`config.mk`:
```
export PLATFORM = asap7
export DESIGN_NAME = seg_scan_driver
export DESIGN_NICKNAME = d
export VERILOG_FILES = /design/src/rtl/seg_scan_driver.sv
export SDC_FILE = /design/constraint.sdc
export NUM_CORES = 1
export LEC_CHECK = 0
export BUFFER_PORTS_ARGS = -buffer_cell BUFx4_ASAP7_75t_R
export CAP_MARGIN = 20
export CORE_MARGIN = 1.2
export CORE_UTILIZATION = 45
export CORNER = WC
export DETAILED_ROUTE_END_ITERATION = 8
export PLACE_DENSITY_LB_ADDON = 0.08
export SYNTH_ARGS = -nofsm -noshare
export SYNTH_HDL_FRONTEND = slang
export SYNTH_SLANG_ARGS = --single-unit
export TNS_END_PERCENT = 20
```
`constraint.sdc`:
```
# times in ps, capacitances in fF
create_clock -name clk -period 925 [get_ports clk]
set_input_delay 46.25 -clock clk [delete_from_list [all_inputs] [get_ports clk]]
set_output_delay 46.25 -clock clk [all_outputs]
set_load 1 [all_outputs]
```
`src/rtl/seg_scan_driver.sv`:
```
// Time-multiplexed segment display driver with a shadow/display bank pair.
// Committed patterns move to the display bank only at a frame boundary.
module seg_scan_driver #(
    parameter int DIGITS       = 8,
    parameter int SCAN_DIV     = 1000,
    parameter int BLANK_CYCLES = 16
) (
    input  logic              clk,
    input  logic              rst,
    input  logic              wr_en,
    input  logic [2:0]        wr_addr,
    input  logic [7:0]        wr_data,
    input  logic              commit,
    output logic              commit_pending,
    output logic [7:0]        seg_out,
    output logic [DIGITS-1:0] digit_sel,
    output logic              frame_start
);

    localparam int IDX_W = $clog2(DIGITS);
    localparam int CNT_W = $clog2(SCAN_DIV);
    localparam logic [IDX_W-1:0] LAST_IDX  = IDX_W'(DIGITS - 1);
    localparam logic [CNT_W-1:0] LAST_CNT  = CNT_W'(SCAN_DIV - 1);
    localparam logic [CNT_W-1:0] BLANK_END = CNT_W'(BLANK_CYCLES);
    localparam logic [DIGITS-1:0] SEL_ONE  = DIGITS'(1);

    logic [CNT_W-1:0] slot_cnt;
    logic [IDX_W-1:0] idx;
    logic [7:0]       shadow [DIGITS];
    logic [7:0]       active [DIGITS];
    logic             pending;

    logic slot_end;
    logic frame_end;
    logic blank;
    logic wr_hit;

    assign slot_end  = (slot_cnt == LAST_CNT);
    assign frame_end = slot_end && (idx == LAST_IDX);
    assign blank     = (slot_cnt < BLANK_END);
    assign wr_hit    = wr_en && (int'(wr_addr) < DIGITS);

    always_ff @(posedge clk) begin
        if (rst) begin
            slot_cnt <= '0;
            idx      <= '0;
            pending  <= 1'b0;
            // NOTE: both banks are reset explicitly because the display must
            // come up dark; a bank left uninitialised would show garbage
            // after the first commit that precedes any write.
            for (int i = 0; i < DIGITS; i++) begin
                shadow[i] <= 8'h00;
                active[i] <= 8'h00;
            end
        end else begin
            if (slot_end) begin
                slot_cnt <= '0;
                idx      <= (idx == LAST_IDX) ? '0 : idx + IDX_W'(1);
            end else begin
                slot_cnt <= slot_cnt + CNT_W'(1);
            end

            if (wr_hit) begin
                shadow[wr_addr[IDX_W-1:0]] <= wr_data;
            end

            // NOTE: non-blocking assignment means active samples shadow as it
            // was before this edge, so a same-edge write stays in shadow only.
            if (frame_end && (pending || commit)) begin
                active  <= shadow;
                pending <= 1'b0;
            end else if (commit) begin
                pending <= 1'b1;
            end
        end
    end

    // Outputs decode registered state only; no input reaches them directly.
    assign seg_out        = blank ? 8'h00 : active[idx];
    assign digit_sel      = blank ? '0 : (SEL_ONE << idx);
    assign frame_start    = (idx == '0) && (slot_cnt == '0);
    assign commit_pending = pending;

endmodule

```
# Word level (Yosys, flattened, before mapping)
# Index checks and enable logic that the tools add are counted.
# Widths: inputs -> output; s select.
dict set report word_totals {
  regBits 142
  latchBits 0
  ramBits 0
  romBits 0
  input_bits 15
  out_inout_bits 18
  wordCells 48
  mem_count 0
}
dict set report classes {
  add_sub_neg 2
  multipliers 0
  div 0
  order_cmp 4
  eq_ne 2
  shifts 1
  n_mux 9
  bitwise_logic 2
  n_reduce_logical 9
}
# operator count
set op_table {}
lappend op_table {{$bwmux 64} 1}
lappend op_table {{$mux 8} 5}
lappend op_table {{$bmux 8 s3} 1}
lappend op_table {{$demux 8 s3} 1}
lappend op_table {{$add 10x1->10 const B} 1}
lappend op_table {{$eq 10x10->1 const B} 1}
lappend op_table {{$logic_not 10->1} 1}
lappend op_table {{$lt 10x5->1 const B} 1}
lappend op_table {{$ge 4x4->1 const B} 2}
lappend op_table {{$not 3->4} 2}
lappend op_table {{$shl 1x3->8 const A} 1}
lappend op_table {{$logic_and 1x1->1} 4}
lappend op_table {{$lt 4x1->1 const B} 1}
lappend op_table {{$reduce_or 2->1} 2}
lappend op_table {{$add 3x1->3 const B} 1}
lappend op_table {{$eq 3x3->1 const B} 1}
lappend op_table {{$logic_not 3->1} 1}
lappend op_table {{$mux 3} 1}
lappend op_table {{$logic_or 1x1->1} 1}

# Logic depth before layout (Yosys ltp)
# Gate-level depths: netlist (run 1).
dict set report depth {
  word_depth 6
  depth_mapped 8
}

# Worst setup path after synthesis (run 1)
# No wires, ideal clock.
dict set report synth_path {
  kind {reg2reg}
  startpoint {register slot_cnt[1]}
  endpoint {register active[0] (netlist name)}
  setup_time_ps 27.6
  t_arrival_ps 453.1
  setup_slack_ps 444.4
  stages_incl_launch_ff 8
  n_path_buf 3
  synth_period_minus_slack_ps 480.6
  cell_sequence {DFFHQNx1 OR3x1 OR5x1 BUFx6f NOR3x2 BUFx2 OA211x2 BUFx2}
}
dict set report synth_via {
  elab_chain_len 3
}
# item line_no
set synth_lines {}
lappend synth_lines {{start, declared} 27} ;# logic [CNT_W-1:0] slot_cnt;
lappend synth_lines {{start signal, assigned} 60} ;# slot_cnt <= slot_cnt + CNT_W'(1);
lappend synth_lines {{$eq 10x10->1} 38} ;# assign slot_end = (slot_cnt == LAST_CNT);
lappend synth_lines {{$logic_and 1x1->1} 39} ;# assign frame_end = slot_end && (idx == LAST_IDX);
lappend synth_lines {{$logic_and 1x1->1} 69} ;# if (frame_end && (pending || commit)) begin
lappend synth_lines {{end signal, assigned} 70} ;# active <= shadow;
lappend synth_lines {{end, declared} 30} ;# logic [7:0] active [DIGITS];
# No other way between the ends.
# A chain may end at the register's enable or synchronous reset.

# Final worst setup path (run 1)
dict set report layout_path {
  startpoint {register idx[1]}
  endpoint {output seg_out[6]}
}
dict set report layout_via {
  elab_chain_len 5
}
# item line_no
set layout_lines {}
lappend layout_lines {{start, declared} 28} ;# logic [IDX_W-1:0] idx;
lappend layout_lines {{start signal, assigned} 58} ;# idx <= (idx == LAST_IDX) ? '0 : idx + IDX_W'(1);
lappend layout_lines {{$not 3->4 (implied by the code)} 79} ;# assign seg_out = blank ? 8'h00 : active[idx];
lappend layout_lines {{$bmux 8 s3} 79}
lappend layout_lines {{$mux 8 (implied by the code) (2 in series)} 79}
lappend layout_lines {{$mux 8} 79}
lappend layout_lines {{end, declared} 15} ;# output logic [7:0] seg_out,
# No other way between the ends. The select of a mux whose other input is x is not followed.

==> results.json, run 1 <==
{
  "path_clk_slew_ps": 22,
  "criticalPathCategory": "flop to output port",
  "yosysSeqAreaShare_pct": 39.2,
  "p_per_area_nw_per_um2": 3070,
  "setup_viol": 0,
  "vias": 6770,
  "final_cells": 891,
  "placed_cell_area_sq_um": 97.6,
  "power_leakage_nw": 1430,
  "viasPerCell": 7.60,
  "diodes": 0,
  "cts_max_path_buffers": 2,
  "die_h_um": 17.7,
  "postLayoutCellArea_sq_um": 104,
  "synth_top_area_share_pct": 39.2,
  "arrival_ps": 626,
  "cap_violations": 0,
  "dpl_worst_slack_ps": 292,
  "cts_buffers": 17,
  "final.setup.tns_ps": 0,
  "gp_congestion": 0.532,
  "grt_util_all_layers_pct": 7.72,
  "final_max_slew_viol_count": 0,
  "wl_mm": 2.04,
  "synth_xor_area_share_pct": 0.455,
  "syn-cell-area_sq_um": 106,
  "drtIter0Drc": 156,
  "syn_inst": 898,
  "synthSimpleGateAreaFrac_pct": 21.3,
  "synth-seq-cells": 142,
  "hold_class": "input port to flop",
  "max-vdd-ir-drop_mv": 1.12,
  "nNetsFinal": 782,
  "post_cts.repair.setup_buffers": 0,
  "ys_warn_count": 1,
  "yosys-top-cells-area": "DFFHQNx1 39%, OA211x2 18%, BUFx2 12%, NAND2x1 8.6%, OR4x1 6.7%",
  "ios": 33,
  "area_growth_pct": -1.19,
  "final.fill_count": 1169,
  "final_core_util_pct": 45.3,
  "grt_pass1_vias": 5745,
  "insertion_delay_ps": 126,
  "hold_viol": 0,
  "slowest_delay_ps": 140,
  "avgSynthCellArea_sq_um": 0.118,
  "power_uw": 321,
  "grt_pass1_wl_mm": 3.17,
  "syn_nets": 913,
  "crit_fanout": 52,
  "first_pass_iters": 4,
  "path_buf_inv": 2,
  "core_area_sq_um": 230,
  "drt-wirelength-per-cell_um": 2.29,
  "crit_family": "buffers and inverters",
  "grt.overflow.total": 0,
  "place_hpwl_mm": 1.28,
  "drive_above_1_share_pct": 33.1,
  "synth_comb_area_leader": "simple AND/OR/NAND/NOR gates",
  "period_share_pct": 72.7,
  "hold_buffers": 12,
  "tritoncts": "built",
  "cts-resized-gates": 0,
  "max_slew_margin_pct": 20.0,
  "h-tree-depth": 4,
  "initial_utilization_pct": 45.9,
  "dieArea_sq_um": 314,
  "end_kind": "output port",
  "worst_pin_slew_ps": 256,
  "drc": 0,
  "period_needed_ps": 672,
  "yosys.area.top_type": "DFFHQNx1",
  "cts-root-buf": "BUFx4",
  "rsz0062_at_grt": "no",
  "synth_fa_ha_area_share_pct": 0,
  "crit_chain": "BUFx3 -> NAND2x1 -> OA211x2 -> OR3x1 -> AND3x1 -> BUFx4",
  "ys_types": 25,
  "hold-worst-slack_ps": 8.90,
  "status": "complete, no violations",
  "fmax_ghz": 1.49,
  "placementRows": 56,
  "grt_max_degree": 80,
  "cts_sinks": 142,
  "synth_compound_area_share_pct": 18.8,
  "cp.required_ps": 879,
  "placement.io_buffers": 32,
  "worstSetupStartpointType": "flop",
  "post-place-cells": 848,
  "clock_skew_ps": 11.9,
  "die_x_um": 17.7,
  "critPathSlowestCell": "DFFHQNx3",
  "fin_ws_ps": 253,
  "drtAntennaViolNets": 0
}
final cells by class:
cell class / count / area (sq um) / area share, %
repair buffers: 51 / 4.74 / 4.54
inverters: 142 / 6.24 / 5.98
clock inverters: 5 / 0.394 / 0.377
clock buffers: 26 / 5.51 / 5.28
flip-flops and latches: 142 / 41.4 / 39.7
multi-input cells: 413 / 42.8 / 41.0
well taps: 112 / 3.27 / 3.13
Yosys cell counts, drive strengths merged:
cell type,count
OA21,1
XOR2,1
OR4,69
OR5,2
AND4,6
BUF,201
AND5,1
DFFHQN,142
AO31,1
AND2,6
OR3,26
OR2,1
INV,142
NOR3,2
AOI22,2
AND3,22
OA211,160
NOR2,1
XNOR2,2
OAI21,2
AO21,4
NAND2,104
power breakdown:
group | switching [mW] | internal [mW]
clock | 0.0562 | 0.0993
sequential | 0.00228 | 0.147
combinational | 0.00741 | 0.00725
total | 0.0659 | 0.254
sequential cells by signal (all words and copies together), names as in the netlist:
register,flops
commit_pending,1
idx,3
shadow,64
slot_cnt,10
active,64
layout by cell type, fill, tap and decap left out, types with 6 or more instances in the layout:
cell type	instances
AND4x1	6
OR4x1	69
OA211x2	160
NAND2x1	104
INVx1	141
AND3x1	22
BUFx10	18
OR3x1	26
AND2x2	6
BUFx2	16
BUFx4	33
DFFHQNx1	141
worst paths after layout:
kind              cells after the start  slack [ps]   startpoint     endpoint
setup / recovery                      6         253       idx[1]   seg_out[6]
hold / removal                        4           9          rst       idx[2]
setup reg to reg                      5         286       idx[1]   active[35]
hold reg to reg                       2         104  slot_cnt[8]  slot_cnt[8]
worst min-delay path, stage by stage:
cell and delay, ps:
BUFx2 19, BUFx4 33, AO21x1 31, AOI22x1 19
kinds of logic after synthesis:
group                     after synthesis
AOI/OAI and AO/OA                     170
xor gates and xnor gates                3
buffers and inverters                 343
DFF                                   142
and+or+nand+nor                       240
metal layers:
| metal | wire (um) | vias up | GRT usage (%) |
|---|---|---|---|
| M7 | 0 | - | 0 |
| M6 | 0 | 0 | 0 |
| M5 | 20 | 2 | 1.45 |
| M4 | 140 | 25 | 2.02 |
| M3 | 893 | 333 | 13.4 |
| M2 | 981 | 3770 | 20.9 |
| M1 | - | 2640 | - |
Note: power is estimated with default switching activity, not from simulation.
==> inputs of run 2 (changes only) <==
clock period = 624 ps   (was 925 ps; I/O delays follow)
==> run 2 against run 1 <==
Against the previous run:
- power up 49%
- sequential share of layout area down 0.37 points
- utilization grew 0.42 points
==> results.json, run 2 (synthesized netlist as in run 1, its figures left out) <==
{
  "initial_utilization_pct": 45.9,
  "final_common_cell": "OA211x2",
  "cp.required_ps": 593,
  "period_share_pct": 96.4,
  "hold_class": "input port to flop",
  "ios": 33,
  "criticalPathCategory": "flop to output port",
  "drtAntennaViolNets": 0,
  "worstSetupStartpointType": "flop",
  "diodes": 0,
  "final.fill_count": 1147,
  "gp_congestion": 0.532,
  "dr_wl_m4_um": 139,
  "fmax_ghz": 1.66,
  "clock_skew_ps": 10.6,
  "final_cells": 903,
  "post-place-cells": 853,
  "cts_sinks": 142,
  "setup_viol": 0,
  "power_uw": 478,
  "core_area_sq_um": 230,
  "placementRows": 56,
  "wl_m2_um": 988,
  "drtIter0Drc": 192,
  "cts-root-buf": "BUFx4",
  "p_per_area_nw_per_um2": 4540,
  "grt.overflow.total": 0,
  "cts-resized-gates": 0,
  "max-vdd-ir-drop_mv": 1.85,
  "nNetsFinal": 793,
  "worst_pin_slew_ps": 264,
  "final_max_slew_viol_count": 0,
  "grt_pass1_wl_mm": 3.26,
  "vias": 6775,
  "multiInputGateArea_sq_um": 42.8,
  "post_cts.repair.setup_buffers": 0,
  "dieArea_sq_um": 314,
  "arrival_ps": 570,
  "wl_mm": 2.11,
  "period_needed_ps": 602,
  "end_kind": "output port",
  "h-tree-depth": 4,
  "final.setup.tns_ps": 0,
  "placement.io_buffers": 32,
  "power_leakage_nw": 1440,
  "hold_viol": 0,
  "grt_util_all_layers_pct": 8.09,
  "die_x_um": 17.7,
  "rsz0062_at_grt": "no",
  "grt_max_degree": 94,
  "cts_buffers": 17,
  "viasPerCell": 7.50,
  "grt_pass1_vias": 6028,
  "first_pass_iters": 4,
  "drc": 0,
  "drt-wirelength-per-cell_um": 2.34,
  "crit_fanout": 72,
  "max_slew_margin_pct": 17.4,
  "insertion_delay_ps": 126,
  "top_regs": "active (64), shadow (64), slot_cnt (10)",
  "hold_buffers": 15,
  "tritoncts": "built",
  "die_h_um": 17.7,
  "mostFrequentLayoutCells": "160 x OA211x2, 141 x INVx1, 141 x DFFHQNx1",
  "path_clk_slew_ps": 24,
  "drive_above_1_share_pct": 34.1,
  "register_area_sq_um": 41.4,
  "status": "complete, no violations",
  "m3WireLength_um": 962,
  "cts_max_path_buffers": 2,
  "place_hpwl_mm": 1.27,
  "area_growth_pct": -0.262,
  "cap_violations": 0
}
[run 2: through the flow]
| step | instance area (sq um) | worst slack (ps) | hold slack, ps | util (%) |
|---|---|---|---|---|
| 6_report | 105 | 22.4 | 6.13 | 45.8 |
| 3_3_place_gp | 98.1 | 106 | 81.6 | 42.6 |
| 5_1_grt | 105 | 2.59 | 0.555 | 45.8 |
| 4_1_cts | 105 | 36.9 | 1.57 | 45.7 |
| 2_1_floorplan | 106 | 143 | 42.3 | - |
| 3_5_place_dp | 98.1 | 100 | 83.0 | 42.6 |
[run 2: cell type report]
cell class                      count  area share, %
Multi-Input combinational cell    413           40.6
Timing Repair Buffer               62           5.33
Sequential cell                   142           39.3
Inverter                          142           5.92
Tap cell                          112           3.10
Clock buffer                       24           5.01
Clock inverter                      8          0.692
[run 2: worst paths after layout]
check | depth (start not counted) | slack [ps] | startpoint | to
max | 6 | 22 | idx[1] | seg_out[3]
min | 3 | 6 | wr_data[4] | shadow[60]
max reg2reg | 5 | 73 | slot_cnt[0] | active[60]
min reg2reg | 2 | 103 | slot_cnt[8] | slot_cnt[8]
[run 2: worst max-delay path, stage by stage, from the launching register on]
cell,delay (ps)
DFFHQNx3,106
BUFx5,92
NAND2x1,50
OA211x2,48
OR3x1,27
AND3x1,47
BUFx4,45
[run 2: metal layers]
metal | share of wire [%] | track usage [%] | vias to the layer above
M2 | 47 | 20.7 | 3762
M7 | 0 | 0 | -
M3 | 46 | 15.2 | 331
M4 | 6.6 | 1.91 | 19
M6 | 0 | 0 | 0
M5 | 0.99 | 1.60 | 0
M1 | - | - | 2663
[run 2: where the power goes]
part,internal [mW],switching (mW),total (mW)
combinational,0.0112,0.0113,0.0234
sequential,0.218,0.00325,0.222
clock,0.145,0.0877,0.233
total,0.375,0.102,0.478
==> inputs of run 3 (changes only) <==
RECOVER_POWER = 50   (was default)
REMOVE_ABC_BUFFERS = 1   (was default)
==> run 3 against run 2 <==
Against the previous run:
- the flow now finishes with violations (slew limit)
- global-route usage shrank 0.22 points
- flip-flop and latch count stayed put
- clock skew decreased by 2.1 ps
- critical path depth fell by 1
- sequential power barely moved
- wire length down 1.9%
- critical path type unchanged
- critical endpoint is now seg_out[7]
- largest cell class unchanged
- largest power group unchanged
==> results.json, run 3 (synthesized netlist as in run 1, its figures left out) <==
{
  "status": "finished with violations",
  "violations": "slew limit",
  "top_regs": "active (64), shadow (64), slot_cnt (10)",
  "mostFrequentLayoutCells": "160 x OA211x2, 141 x INVx1, 141 x DFFHQNx1",
  "first_pass_iters": 4,
  "setup_viol": 0,
  "viasPerCell": 7.53,
  "dpl_worst_slack_ps": 86.2,
  "grt_pass1_wl_mm": 3.22,
  "criticalPathCategory": "flop to output port",
  "placement.io_buffers": 32,
  "critPathLaunch": "idx[1]",
  "grt.overflow.total": 0,
  "slowest_delay_ps": 107,
  "register_area_sq_um": 41.4,
  "hold_viol": 0,
  "nNetsFinal": 795,
  "period_needed_ps": 585,
  "p_sw_uw": 97.8,
  "p_per_area_nw_per_um2": 4570,
  "cts_max_path_buffers": 2,
  "path_clk_slew_ps": 23,
  "drc": 0,
  "period_share_pct": 93.7,
  "grt_util_all_layers_pct": 7.87,
  "hold-worst-slack_ps": 6.36,
  "crit_chain": "BUFx5 -> OA211x2 -> OR3x1 -> AND3x1 -> BUFx4",
  "final_common_cell": "OA211x2",
  "drive_above_1_share_pct": 34.2,
  "wl_mm": 2.07,
  "worst_pin_slew_ps": 504,
  "initial_utilization_pct": 45.9,
  "cp.required_ps": 593,
  "ios": 33,
  "place_hpwl_mm": 1.16,
  "die_x_um": 17.7,
  "cts-root-buf": "BUFx4",
  "seq_power_share_pct": 45.9,
  "worstSetupStartpointType": "flop",
  "post_cts.repair.setup_buffers": 0,
  "comb_power_share_pct": 4.8,
  "cell_internal_pwr_uw": 383,
  "r2r-start": "slot_cnt[6]",
  "max_slew_margin_pct": -57.5,
  "hold_class": "input port to flop",
  "gp_congestion": 0.523,
  "cp-endpoint": "seg_out[7]",
  "drtAntennaViolNets": 0,
  "rsz0062_at_grt": "no",
  "clock_skew_ps": 8.55,
  "critPathSlowestCell": "DFFHQNx3",
  "tritoncts": "built",
  "worstRegToRegCells": 6,
  "vias": 6808,
  "power_uw": 483,
  "sw_frac_of_total_pct": 20.3,
  "grt_max_degree": 82,
  "area_growth_pct": -0.0407,
  "diodes": 0,
  "reg2reg_to": "commit_pending",
  "insertion_delay_ps": 123,
  "final.fill_count": 1192,
  "cts_sinks": 142,
  "power_frac_clock_pct": 49.3,
  "dieArea_sq_um": 314,
  "fin_ws_ps": 39.0,
  "multiInputGateArea_sq_um": 42.8,
  "die_h_um": 17.7,
  "power_leakage_nw": 1450,
  "h-tree-depth": 4,
  "grt_pass1_vias": 6347,
  "final_max_slew_viol_count": 208,
  "cts_buffers": 17,
  "max-vdd-ir-drop_mv": 1.65,
  "drtIter0Drc": 182,
  "drt-wirelength-per-cell_um": 2.29,
  "rrSetupSlack_ps": 68,
  "placementRows": 56,
  "end_kind": "output port",
  "crit_fanout": 72,
  "core_area_sq_um": 230,
  "arrival_ps": 554,
  "cap_violations": 0,
  "fmax_ghz": 1.71
}
-- run 3: worst min path at each step --
stage | startpoint | end | slack [ps] | cells past startpoint
floorplan | commit | commit_pending | 42 | 2
global placement | commit_pending | commit_pending | 82 | 1
detailed placement | commit | commit_pending | 85 | 3
CTS | wr_data[0] | shadow[40] | 1 | 3
global route | wr_data[6] | shadow[6] | 0.1 | 3
finish | wr_data[3] | shadow[11] | 6 | 3
-- run 3: repair_timing --
item	CTS	global route
endpoints found under the setup margin	8	0
endpoints found under the hold margin	66	11
resized for setup	1	0
hold buffers	13	3
-- run 3: power by group through the flow --
stage	logic [mW]	registers [mW]	clock network (mW)
detailed placement	0.0220	0.228	0
floorplan	0.0150	0.228	0
CTS	0.0232	0.221	0.240
global route	0.0247	0.221	0.247
finish	0.0233	0.221	0.238
global placement	0.0218	0.228	0
-- run 3: critical path, delay by kind of cell, from the launching register on --
| family | cells | cell delay, ps |
|---|---|---|
| buffers and inverters | 2 | 138 |
| AO/OA/AOI/OAI | 1 | 85 |
| AND/OR/NAND/NOR | 2 | 79 |
| flip-flops | 1 | 107 |
-- run 3: cell type report --
type                            count  share of cell area, %
Multi-Input combinational cell    413                   40.5
Sequential cell                   142                   39.2
Inverter                          142                   5.89
Timing Repair Buffer               64                   5.45
Clock buffer                       26                   5.44
Tap cell                          112                   3.09
Clock inverter                      5                  0.345
-- run 3: metal layers --
metal	up-vias	GRT usage [%]	routed length, um
M1	2666	-	-
M2	3816	18.9	921
M3	288	15.7	995
M4	38	1.79	116
M5	0	1.80	38
M6	0	0	0
M7	-	0	0
-- run 3: stage by stage --
| stage | cells | area, sq um | setup TNS (ps) | util (%) |
|---|---|---|---|---|
| 2_1_floorplan | 697 | 90.4 | -32129 | - |
| 3_3_place_gp | 857 | 98.5 | 0 | 42.8 |
| 3_5_place_dp | 857 | 98.5 | 0 | 42.8 |
| 4_1_cts | 901 | 106 | 0 | 45.8 |
| 5_1_grt | 904 | 106 | 0 | 45.9 |
| 6_report | 904 | 106 | 0 | 45.9 |
